===== src/rtl/match_pkg.sv =====
// -----------------------------------------------------------------------------
// match_pkg
// Shared definitions for the match controller: state encoding, default match
// length and pause length, player codes and a saturating score helper.
// -----------------------------------------------------------------------------
package match_pkg;

  // Encoding is visible on the state output, so the values are fixed.
  typedef enum logic [1:0] {
    ST_IDLE      = 2'd0,
    ST_PLAY      = 2'd1,
    ST_PAUSE     = 2'd2,
    ST_MATCH_END = 2'd3
  } state_e;

  localparam int WIN_SCORE_DEF    = 15;
  localparam int PAUSE_FRAMES_DEF = 90;

  localparam logic [1:0] PLAYER_NONE = 2'd0;
  localparam logic [1:0] PLAYER_1    = 2'd1;
  localparam logic [1:0] PLAYER_2    = 2'd2;

  // Increment a score but never pass the cap, so a score can never wrap.
  function automatic logic [3:0] score_inc(input logic [3:0] score,
                                           input logic [3:0] cap);
    if (score >= cap) begin
      score_inc = cap;
    end else begin
      score_inc = score + 4'd1;
    end
  endfunction

endpackage


===== src/rtl/edge_rise.sv =====
// -----------------------------------------------------------------------------
// edge_rise
// Rising-edge detector: remembers the previous input value in a register and
// flags a rise when the input is high and the remembered value is low.
// Ports:
//   clk    - system clock
//   rst_n  - asynchronous active-low reset (previous value forced low)
//   d_i    - level input
//   rise_o - high for the clock in which d_i is high and was low last clock
// -----------------------------------------------------------------------------
module edge_rise (
  input  logic clk,
  input  logic rst_n,
  input  logic d_i,
  output logic rise_o
);

  logic prev_q;

  // Previous-value register, updated every clock regardless of FSM state.
  always_ff @(posedge clk or negedge rst_n) begin
    if (!rst_n) begin
      prev_q <= 1'b0;
    end else begin
      prev_q <= d_i;
    end
  end

  // Clearing prev_q on reset means a level already high after reset
  // produces exactly one rise on the first clock.
  assign rise_o = d_i & ~prev_q;

endmodule


===== src/rtl/match_ctrl.sv =====
// -----------------------------------------------------------------------------
// match_ctrl
// Match sequencer for a two-player game: starts a match, counts points from
// the physics stage, freezes physics for a fixed number of frames after each
// point and declares the match winner.
// Ports:
//   clk, rst_n    - clock and asynchronous active-low reset
//   frame_tick    - one-clock frame strobe
//   start_btn     - debounced start button level
//   game_over     - point-ended level from the physics stage
//   winner        - point winner (1 = P1, 2 = P2, others ignored)
//   phys_en       - frame strobe gated to PLAY, drives the physics enable
//   p1_score      - P1 points
//   p2_score      - P2 points
//   state         - IDLE=0, PLAY=1, PAUSE=2, MATCH_END=3
//   match_winner  - winning player, valid in MATCH_END
//   last_point    - winner of the most recent scored point
// -----------------------------------------------------------------------------
module match_ctrl
  import match_pkg::*;
#(
  parameter int WIN_SCORE    = WIN_SCORE_DEF,
  parameter int PAUSE_FRAMES = PAUSE_FRAMES_DEF
) (
  input  logic       clk,
  input  logic       rst_n,
  input  logic       frame_tick,
  input  logic       start_btn,
  input  logic       game_over,
  input  logic [1:0] winner,
  output logic       phys_en,
  output logic [3:0] p1_score,
  output logic [3:0] p2_score,
  output logic [1:0] state,
  output logic [1:0] match_winner,
  output logic [1:0] last_point
);

  localparam logic [3:0] WIN_Q   = 4'(WIN_SCORE);
  localparam logic [7:0] PAUSE_Q = 8'(PAUSE_FRAMES);

  state_e     state_q;
  logic [3:0] p1_q;
  logic [3:0] p2_q;
  logic [1:0] match_winner_q;
  logic [1:0] last_point_q;
  logic [7:0] pause_cnt_q;

  logic       go_rise_s;
  logic       start_rise_s;
  logic       point_ev_s;
  logic [3:0] p1_inc_s;
  logic [3:0] p2_inc_s;

  edge_rise u_go_edge (
    .clk    (clk),
    .rst_n  (rst_n),
    .d_i    (game_over),
    .rise_o (go_rise_s)
  );

  edge_rise u_start_edge (
    .clk    (clk),
    .rst_n  (rst_n),
    .d_i    (start_btn),
    .rise_o (start_rise_s)
  );

  // Edges outside PLAY are dropped; the detector itself keeps tracking, so a
  // level held through PAUSE does not look like a new edge later.
  assign point_ev_s = go_rise_s & (state_q == ST_PLAY);
  assign p1_inc_s   = score_inc(p1_q, WIN_Q);
  assign p2_inc_s   = score_inc(p2_q, WIN_Q);

  assign phys_en      = frame_tick & (state_q == ST_PLAY);
  assign p1_score     = p1_q;
  assign p2_score     = p2_q;
  assign state        = state_q;
  assign match_winner = match_winner_q;
  assign last_point   = last_point_q;

  // Match FSM: state, scores, winner bookkeeping and pause counter.
  always_ff @(posedge clk or negedge rst_n) begin
    if (!rst_n) begin
      state_q        <= ST_IDLE;
      p1_q           <= 4'd0;
      p2_q           <= 4'd0;
      match_winner_q <= PLAYER_NONE;
      last_point_q   <= PLAYER_NONE;
      pause_cnt_q    <= 8'd0;
    end else begin
      case (state_q)
        ST_IDLE: begin
          if (start_rise_s) begin
            state_q        <= ST_PLAY;
            p1_q           <= 4'd0;
            p2_q           <= 4'd0;
            match_winner_q <= PLAYER_NONE;
            last_point_q   <= PLAYER_NONE;
          end
        end

        ST_PLAY: begin
          // winner is sampled in the same clock the edge is seen; codes
          // other than 1 and 2 are ignored entirely.
          if (point_ev_s && (winner == PLAYER_1)) begin
            p1_q         <= p1_inc_s;
            last_point_q <= PLAYER_1;
            if (p1_inc_s == WIN_Q) begin
              state_q        <= ST_MATCH_END;
              match_winner_q <= PLAYER_1;
            end else begin
              state_q     <= ST_PAUSE;
              pause_cnt_q <= PAUSE_Q;
            end
          end else if (point_ev_s && (winner == PLAYER_2)) begin
            p2_q         <= p2_inc_s;
            last_point_q <= PLAYER_2;
            if (p2_inc_s == WIN_Q) begin
              state_q        <= ST_MATCH_END;
              match_winner_q <= PLAYER_2;
            end else begin
              state_q     <= ST_PAUSE;
              pause_cnt_q <= PAUSE_Q;
            end
          end
        end

        ST_PAUSE: begin
          // The tick that finds the counter at 1 is the last suppressed one.
          if (frame_tick) begin
            pause_cnt_q <= pause_cnt_q - 8'd1;
            if (pause_cnt_q <= 8'd1) begin
              state_q     <= ST_PLAY;
              pause_cnt_q <= 8'd0;
            end
          end
        end

        ST_MATCH_END: begin
          if (start_rise_s) begin
            state_q        <= ST_PAUSE;
            p1_q           <= 4'd0;
            p2_q           <= 4'd0;
            match_winner_q <= PLAYER_NONE;
            last_point_q   <= PLAYER_NONE;
            pause_cnt_q    <= PAUSE_Q;
          end
        end

        default: begin
          state_q <= ST_IDLE;
        end
      endcase
    end
  end

endmodule


===== config.mk =====
export PLATFORM = asap7
export DESIGN_NAME = match_ctrl
export DESIGN_NICKNAME = d
export VERILOG_FILES = /design/src/rtl/match_pkg.sv /design/src/rtl/edge_rise.sv /design/src/rtl/match_ctrl.sv
export SDC_FILE = /design/constraint.sdc
export NUM_CORES = 1
export LEC_CHECK = 0
export ABC_AREA = 1
export BUFFER_PORTS_ARGS = -buffer_cell BUFx2_ASAP7_75t_R
export CAP_MARGIN = 20
export CORE_MARGIN = 1
export CORE_UTILIZATION = 40
export CORNER = TC
export DETAILED_ROUTE_END_ITERATION = 10
export GPL_TIMING_DRIVEN = 0
export PLACE_DENSITY = 0.61
export SLEW_MARGIN = 20
export SYNTH_ARGS = -nofsm -noshare
export SYNTH_HDL_FRONTEND = slang
export SYNTH_HIERARCHICAL = 1
export SYNTH_MINIMUM_KEEP_SIZE = 0
export SYNTH_SLANG_ARGS = --single-unit

===== constraint.sdc =====
# times in ps, capacitances in fF
create_clock -name clk -period 658 [get_ports clk]
set_input_delay 0 -clock clk [delete_from_list [all_inputs] [get_ports clk]]
set_output_delay 0 -clock clk [all_outputs]
set_load 2 [all_outputs]

==> impl_metrics.csv, run 1 <==
group,metric,value,unit
sta,slew_viol_final,0,
cts,clk_latency,50,ps
layout,mostFrequentLayoutCells,"BUFx2 (37), INVx1 (30), OAI21x1 (26), DFFASRHQNx1 (24), TIEHIx1 (24)",
layout,mostFrequentLayoutCell,"BUFx2",
route,viasPerCell,5.519,
cts,cts.reportedPaths.clkPinSlew,43,ps
cts,cts_root_buf,"BUFx2",
sta,rsz0062_at_grt,"no",
run,drv_cap,0,
grt,grt_pass1_wl,666,um
placed_design,dp_hpwl,304.7,um
route,vias,1606,
yosys,syn_area_per_cell,0.1340,um2
cts,cts_buffer_depth,2,
sta,setup_viol,0,
cts,numCtsBuffers,3,
setup_path,r2r_start,"state[1]",
layout,drive_gt1_share,27.23,%
placed_design,routabilityCongestion,0.5272,
worst_hold_path,hold_class,"input pin to flop",
setup_path,crit_end,"p1_score[3]",
layout,diodes,0,
grt,gr-total-overflow,0,
cts,ctsResizeCount,0,
sta,tns,0,ps
setup_path,timing.rr.end,"p1_score[3]",
setup_path,worstRegToRegCells,7,
floorplanning,die_w,9.677,um
sta,period_share,43.34,%
cts,h-tree-depth,1,
floorplanning,io_pins,22,
sta,hold_viol_final,0,
route,wire_per_inst,1.347,um
sta,holdWs,1.538,ps
floorplanning,start_util,40.96,%
floorplanning,fp-row-count,28,
setup_path,cp-end-kind,"flop",
run_status,status,"finished clean",
power,power_density,6420,nW/um2
floorplanning,die_h,9.677,um
setup_path,worst_ep_arrival_time,318,ps
sta,fin_crit,285.2,ps
grt,grt_use_total,5.662,%
setup_path,crit_path_start,"state[1]",
route,drc,0,
power,p_leak,20.38,nW
setup_path,cp_data_required_time,691,ps
cts,cts_tree,"done",
layout,area_growth,23.00,%
sta,fin_skew,4.847,ps
route,routed_wl,392,um
floorplanning,die-area,93.64,um2
yosys,synthCells,176,
route,drt_pass1_iterations,2,
placed_design,place.port_buffers,21,
route,drtIter0Drc,23,
layout,final_nets,243,
yosys,seq_area_frac_synth,38.59,%
sta,worst_pin_slew,107.8,ps
setup_path,startpoint_type,"flop",
setup_path,worstPathMaxFanout,8,
setup_path,crit_type,"flop to flop",
layout,fill_cells,324,
cts,clock-sinks,24,
yosys,yosys_warnings,34,
route,drtAntennaViolNets,0,
yosys,ys_seq_elements,24,
floorplanning,core,57.56,um2
grt,grt_start_max_net_pins,25,
setup_path,rrSetupSlack,373,ps
sta,fmax,3506,MHz
yosys,synth_cell_types,26,
yosys,synthesis.area,23.58,um2
power,ir_worst_vdd,1341,uV
grt,grt_pass1_vias,1503,
sta,slew_headroom,66.30,%
[state kept, by name, indices dropped and copies added (netlist names)]
signal,count
pause_cnt_q,8
p2_score,4
u_go_edge/prev_q,1
state,2
p1_score,4
u_start_edge/prev_q,1
last_point,2
match_winner,2
[cell families (layout without fill, tap and decap cells)]
kind of cell / Yosys count / in the layout / synth area share [%]
buffers and inverters: 35 / 73 / 7.545
XOR/XNOR: 3 / 3 / 2.041
other: 3 / 24 / 0.5566
flip-flops: 24 / 24 / 38.59
AO/OA/AOI/OAI: 57 / 57 / 27.52
AND/OR/NAND/NOR: 54 / 54 / 23.75
[critical path, stage by stage, from the launching register on]
cell	delay (ps)
DFFASRHQNx1	95
INVx6	22
NOR2x2	25
INVx1	34
NOR2x1	26
NOR2x1	31
AOI21x1	17
AOI21x1	14
[power by group]
group          switching (mW)  internal (mW)  total, mW
Combinational          0.0692         0.0396      0.109
Clock                  0.0136        0.00983     0.0235
Sequential             0.0106         0.0433     0.0539
[layout make-up]
type                            instances  area (um2)  share of cell area, %
Clock buffer                            4      0.3937                  1.357
Multi-Input combinational cell        114       12.57                  43.34
Timing Repair Buffer                   34       2.479                  8.547
Tie cell                               24       1.050                  3.620
Buffer                                  2      0.2333                 0.8044
Tap cell                               56       1.633                  5.631
Inverter                               33       1.545                  5.329
Sequential cell                        24       9.098                  31.37
[through the flow]
| stage | setup WS, ps | power [mW] | cells | util [%] | area, um2 |
|---|---|---|---|---|---|
| 2_1_floorplan | 393.7 | 0.1478 | 197 | - | 24.49 |
| 3_3_place_gp | 376.8 | 0.1633 | 274 | 48.05 | 27.66 |
| 5_1_grt | 358.5 | 0.1948 | 291 | 50.38 | 29.00 |
| 4_1_cts | 370.5 | 0.1880 | 291 | 50.38 | 29.00 |
| 3_5_place_dp | 374.4 | 0.1638 | 274 | 48.05 | 27.66 |
| 6_report | 372.8 | 0.1862 | 291 | 50.38 | 29.00 |
[layer usage]
metal | wire length (um) | vias up | track usage, %
M1 | - | 656 | -
M2 | 173 | 876 | 13.76
M3 | 180 | 60 | 10.49
M4 | 25 | 14 | 1.532
M5 | 13 | 0 | 1.926
M6 | 0 | 0 | 0
M7 | 0 | - | 0
[worst min-delay path by stage]
stage	start	end	slack [ps]	depth (start not counted)
finish	frame_tick	pause_cnt_q[3]	2	5
global placement	start_btn	u_start_edge/prev_q	7	1
floorplan	rst_n	last_point[0]	-21	0
detailed placement	game_over	u_go_edge/prev_q	7	1
CTS	frame_tick	pause_cnt_q[3]	0.1	5
global route	frame_tick	pause_cnt_q[1]	2	5
[cell usage after synthesis]
library cell  number  area share [%]
XNOR2x2            1            0.68
TIEHIx1            3            0.56
XOR2x2             2             1.4
AND3x1             3             1.1
AOI21x1           14             6.9
OA22x2             1            0.62
BUFx6f             1            0.62
INVx1             30             5.6
INVx2              2            0.49
NAND2x2            2             1.2
OR2x2              1            0.37
OAI22x1            2             1.2
NOR2x2             1            0.62
AO22x2             2             1.2
NOR3x1             2             1.4
AND2x4             2             1.2
INVx6              1            0.49
AND2x2             6             2.2
NAND3x1            6             4.1
OAI21x1           26              13
OA21x2             3             1.3
DFFASRHQNx1       24              39
BUFx3              1            0.37
AO21x1             9             3.3
NAND2x1           19             7.1
NOR2x1            12             4.5
[timing repair]
action,in CTS,in global routing
setup buffers,0,0
hold endpoints to repair,30,0
hold buffers,13,0
(Power assumes the default switching activity.)
==> run 2: changes to the inputs <==
clock period = 278 ps   (was 658 ps; I/O delays follow)
==> run 2 against run 1 <==
Utilization increased by 0.48 points. Clock skew about the same. Final area rose by 0.96%. Count of clock-buffer cells in the layout is the same. Critical endpoint is now p1_score[0]. Largest power group unchanged.
==> impl_metrics.csv, run 2 (same netlist as run 1, synthesis figures left out) <==
group,metric,value,unit
run_status,status,"finished clean",
setup_path,cp-end-kind,"flop",
grt,grt_pass1_vias,1508,
run,drv_cap,0,
layout,largest_reg_flops,8,
sta,slew_headroom,65.96,%
layout,instances_no_fill,294,
power,switching_share,49.46,%
grt,grt_start_max_net_pins,25,
setup_path,rrSetupSlack,19,ps
sta,setup_viol,0,
route,viasPerCell,5.531,
cts,numCtsBuffers,3,
placed_design,routabilityCongestion,0.5272,
power,power_density,15430,nW/um2
cts,cts.reportedPaths.clkPinSlew,42,ps
sta,fin_skew,4.808,ps
setup_path,worstRegToRegCells,7,
cts,cts_tree,"done",
setup_path,r2r_start,"state[1]",
setup_path,path_buf_inv,3,
cts,cts_root_buf,"BUFx2",
setup_path,cp_cell_sequence,"INVx6 > NOR2x2 > INVx2 > NOR2x1 > INVx1 > AO21x1 > OAI21x1",
cts,cts_buffer_depth,2,
layout,area_growth,24.18,%
power,p_leak,20.77,nW
setup_path,crit_path_start,"state[1]",
route,drt_pass1_iterations,2,
setup_path,cp_data_required_time,309,ps
sta,slew_viol_final,0,
grt,grt_use_total,5.686,%
worst_hold_path,hold_depth,5,
layout,drive_gt1_share,28.57,%
sta,hold_viol_final,0,
route,drtIter0Drc,24,
route,drtAntennaViolNets,0,
worst_hold_path,hold_class,"input pin to flop",
cts,clk_latency,50,ps
placed_design,place.port_buffers,21,
route,routed_wl,392,um
cts,clock-sinks,24,
layout,mostFrequentLayoutCell,"BUFx2",
sta,period_share,93.27,%
setup_path,worst_ep_arrival_time,291,ps
sta,fmax,3857,MHz
placed_design,dp_hpwl,304.7,um
cts,h-tree-depth,1,
floorplanning,core,57.56,um2
floorplanning,die_h,9.677,um
layout,top_register,"pause_cnt_q",
worst_hold_path,hold_end,"pause_cnt_q[3]",
route,drc,0,
setup_path,startpoint_type,"flop",
power,pwr-share-comb,59.9,%
worst_hold_path,hp-start,"frame_tick",
placed_design,dpl.cell_count,274,
sta,tns,0,ps
setup_path,worstPathMaxFanout,8,
route,wire_per_inst,1.333,um
power,totalPowerFinal,0.4516,mW
power,power.share.clock,12.2,%
floorplanning,start_util,40.96,%
floorplanning,fp-row-count,28,
layout,final_nets,246,
power,ir_worst_vdd,3251,uV
layout,mostFrequentLayoutCells,"BUFx2 (37), INVx1 (29), OAI21x1 (26), DFFASRHQNx1 (24), TIEHIx1 (24)",
grt,grt_pass1_wl,669,um
floorplanning,die_w,9.677,um
setup_path,crit_type,"flop to flop",
sta,fin_crit,259.3,ps
setup_path,timing.rr.end,"p1_score[0]",
setup_path,cp_slowest_cell,"DFFASRHQNx1",
sta,worst_pin_slew,108.9,ps
power,pwr-share-seq,27.9,%
setup_path,max_stage_delay,83,ps
setup_path,path_delay_family,"flip-flops",
layout,fin_util,50.86,%
power,p_int,0.2282,mW
grt,gr-total-overflow,0,
power,power.switching,0.2234,mW
route,vias,1626,
sta,rsz0062_at_grt,"no",
layout,diodes,0,
floorplanning,die-area,93.64,um2
floorplanning,io_pins,22,
## run 2: cell types whose count changed in the layout (fill, tap and decap cells not counted), sizes merged
cell	before	now
BUF	40	43
## run 2: timing repair
| item | in CTS | in global routing |
|---|---|---|
| setup buffers | 1 | 2 |
| gates cloned | 0 | 0 |
| hold endpoints to repair | 30 | 0 |
| endpoints found under the setup margin | 9 | 9 |
| hold buffers | 13 | 0 |
| resized for setup | 0 | 1 |
## run 2: how the worst max path moves through the flow
stage	cells after the start	slack, ps	end
floorplan	7	14	p1_score[3]
global placement	7	-3	pause_cnt_q[6]
detailed placement	7	-6	pause_cnt_q[6]
CTS	7	4	p1_score[3]
global route	7	6	match_winner[0]
finish	7	19	p1_score[0]
## run 2: final cells by class
type,instances,area (um2)
Tap cell,56,1.633
Fill cell,326,28.29
Clock buffer,4,0.3937
Timing Repair Buffer,37,2.741
Sequential cell,24,9.098
Inverter,33,1.560
Multi-Input combinational cell,114,12.57
Tie cell,24,1.050
Buffer,2,0.2333
## run 2: worst register-to-register path, delay by kind of cell (launching register included)
kind            cells  stage delay (ps)
compound gates      2               39
buf+inv             3               67
flops               1               83
simple gates        2               52
## run 2: stage by stage
stage	setup slack [ps]	instance area (um2)	hold slack, ps
detailed placement	-5.588	27.66	7.229
finish	18.72	29.28	2.233
global route	6.169	29.28	2.193
global placement	-3.195	27.66	7.080
floorplan	13.71	24.49	-21.16
CTS	4.178	29.09	0.1380
## run 2: power groups by stage
stage          combinational (mW)  sequential (mW)  clock, mW
4_1_cts                     0.264            0.126     0.0571
2_1_floorplan               0.221            0.128          0
3_5_place_dp                0.256            0.131          0
6_report                    0.271            0.126     0.0552
5_1_grt                     0.286            0.127     0.0593
3_3_place_gp                0.255            0.131          0
## run 2: routing by layer
metal	wire (um)	up-vias	part of all wire [%]	GRT usage, %
M6	0	0	0	0
M1	-	662	-	-
M3	181	59	46	10.52
M7	0	-	0	0
M5	13	0	3.3	1.926
M4	25	14	6.4	1.532
M2	172	891	44	13.84
==> run 3: changes to the inputs <==
CELL_PAD_IN_SITES_DETAIL_PLACEMENT = 1   (was default)
CELL_PAD_IN_SITES_GLOBAL_PLACEMENT = 1   (was default)
PLACE_DENSITY = 0.73   (was 0.61)
==> run 3 against run 2 <==
Routed wire length rose by 14%. Utilization grew 0.15 points. Setup slack got worse by 0.64 ps. Final area is 0.30% higher. Sequential share of layout area is 0.093 points lower. Cell count grew 0.34%. Hold slack lost 0.61 ps. Count of clock-buffer cells in the layout is the same. Clock skew grew 1.0 ps. Sequential power about the same. Global-route usage increased by 0.83 points. Die area did not move. Critical endpoint is now match_winner[0].
==> impl_metrics.csv, run 3 (same netlist as run 1, synthesis figures left out) <==
group,metric,value,unit
power,p_leak,20.89,nW
cts,h-tree-depth,1,
floorplanning,fp-row-count,28,
route,drt_pass1_iterations,2,
sta,slew_headroom,65.70,%
worst_hold_path,hold_class,"input pin to flop",
sta,setup_viol,0,
setup_path,worstRegToRegCells,7,
cts,numCtsBuffers,3,
cts,cts_buffer_depth,2,
sta,fin_skew,5.834,ps
route,routed_wl,445,um
cts,cts_tree,"done",
layout,final_nets,247,
route,drtAntennaViolNets,0,
layout,fill_cells,427,
layout,area_growth,24.55,%
floorplanning,core,57.56,um2
layout,drive_gt1_share,28.87,%
setup_path,r2r_start,"state[1]",
setup_path,rrSetupSlack,18,ps
sta,slew_viol_final,0,
sta,period_share,93.49,%
power,totalPowerFinal,0.4595,mW
floorplanning,die_h,9.677,um
layout,mostFrequentLayoutCells,"BUFx2 (37), INVx1 (29), OAI21x1 (26), DFFASRHQNx1 (24), TIEHIx1 (24)",
layout,top_register,"pause_cnt_q",
layout,mostFrequentLayoutCell,"BUFx2",
power,ir_worst_vdd,3270,uV
floorplanning,die-area,93.64,um2
route,viasPerCell,5.661,
placed_design,routabilityCongestion,0.5352,
route,wire_per_inst,1.508,um
sta,hold_viol_final,0,
grt,grt_start_max_net_pins,25,
setup_path,worst_ep_arrival_time,291,ps
cts,cts_root_buf,"BUFx2",
placed_design,dp_hpwl,333.9,um
layout,diodes,0,
floorplanning,die_w,9.677,um
worst_hold_path,hold_end,"pause_cnt_q[1]",
sta,tns,0,ps
floorplanning,io_pins,22,
grt,gr-total-overflow,0,
route,drc,0,
worst_hold_path,hold_depth,5,
grt,grt_pass1_wl,758,um
layout,multi_input_area,12.57,um2
setup_path,startpoint_type,"flop",
route,vias,1670,
setup_path,worstPathMaxFanout,8,
cts,cts.reportedPaths.clkPinSlew,44,ps
cts,clk_latency,51,ps
setup_path,cp-end-kind,"flop",
grt,grt_use_total,6.514,%
route,drtIter0Drc,31,
sta,rsz0062_at_grt,"no",
layout,seq_area,9.098,um2
floorplanning,start_util,40.96,%
worst_hold_path,hp-start,"frame_tick",
sta,holdWs,1.625,ps
sta,fmax,3847,MHz
power,power_density,15650,nW/um2
layout,largest_reg_flops,8,
sta,worst_pin_slew,109.8,ps
grt,grt_pass1_vias,1678,
run_status,status,"finished clean",
run,drv_cap,0,
layout,fin_util,51.01,%
setup_path,cp_data_required_time,309,ps
placed_design,place.port_buffers,21,
setup_path,crit_type,"flop to flop",
sta,fin_crit,259.9,ps
setup_path,timing.rr.end,"match_winner[0]",
cts,clock-sinks,24,
[run 3: changes by cell type in the layout (fill, tap and decap cells not counted)]
cell,delta
BUFx3,+1
[run 3: through the flow]
step | worst slack (ps) | instance area, um2 | std cells
2_1_floorplan | 13.71 | 24.49 | 197
3_3_place_gp | -3.420 | 27.66 | 274
3_5_place_dp | -6.320 | 27.66 | 274
4_1_cts | 2.839 | 29.09 | 292
5_1_grt | 5.791 | 29.36 | 295
6_report | 18.08 | 29.36 | 295
[run 3: routing by layer]
layer | part of all wire, % | track usage (%) | routed length, um | vias up
M1 | - | - | - | 664
M5 | 3.1 | 1.738 | 14 | 0
M7 | 0 | 0 | 0 | -
M2 | 38 | 13.67 | 168 | 938
M6 | 0 | 0 | 0 | 0
M3 | 53 | 14.14 | 238 | 52
M4 | 5.2 | 1.937 | 23 | 16
[run 3: power breakdown]
| part | leakage, nW | switching, mW | internal (mW) |
|---|---|---|---|
| sequential | 3.77 | 0.0241 | 0.103 |
| combinational | 16.7 | 0.172 | 0.106 |
| clock | 0.443 | 0.0320 | 0.0233 |
[run 3: final cells by class]
class / count / area share, %
multi-input combinational: 114 / 42.80
inverter: 33 / 5.313
tap: 56 / 5.561
tie: 24 / 3.575
clock buffer: 4 / 1.341
buffer: 2 / 0.7944
timing repair buffer: 38 / 9.633
sequential: 24 / 30.98
[run 3: worst max-delay path, stage by stage, from the launching register on]
cell and delay (ps):
DFFASRHQNx1 85, INVx6 19, NOR2x2 25, OAI21x1 31
INVx1 24, OAI21x1 18, AOI21x1 20, OAI21x1 15
[run 3: how the worst max path moves through the flow]
stage / start / end
global route: state[1] / match_winner[0]
global placement: state[1] / p1_score[3]
finish: state[1] / match_winner[0]
CTS: state[1] / p1_score[3]
floorplan: state[1] / p1_score[3]
detailed placement: state[1] / p1_score[3]
[run 3: repair_timing]
| item | 4_1_cts | 5_1_grt |
|---|---|---|
| gates resized for setup | 0 | 1 |
| setup buffers | 1 | 3 |
| endpoints found under the setup margin | 9 | 9 |
| hold endpoints to repair | 30 | 0 |
| hold buffers | 13 | 0 |
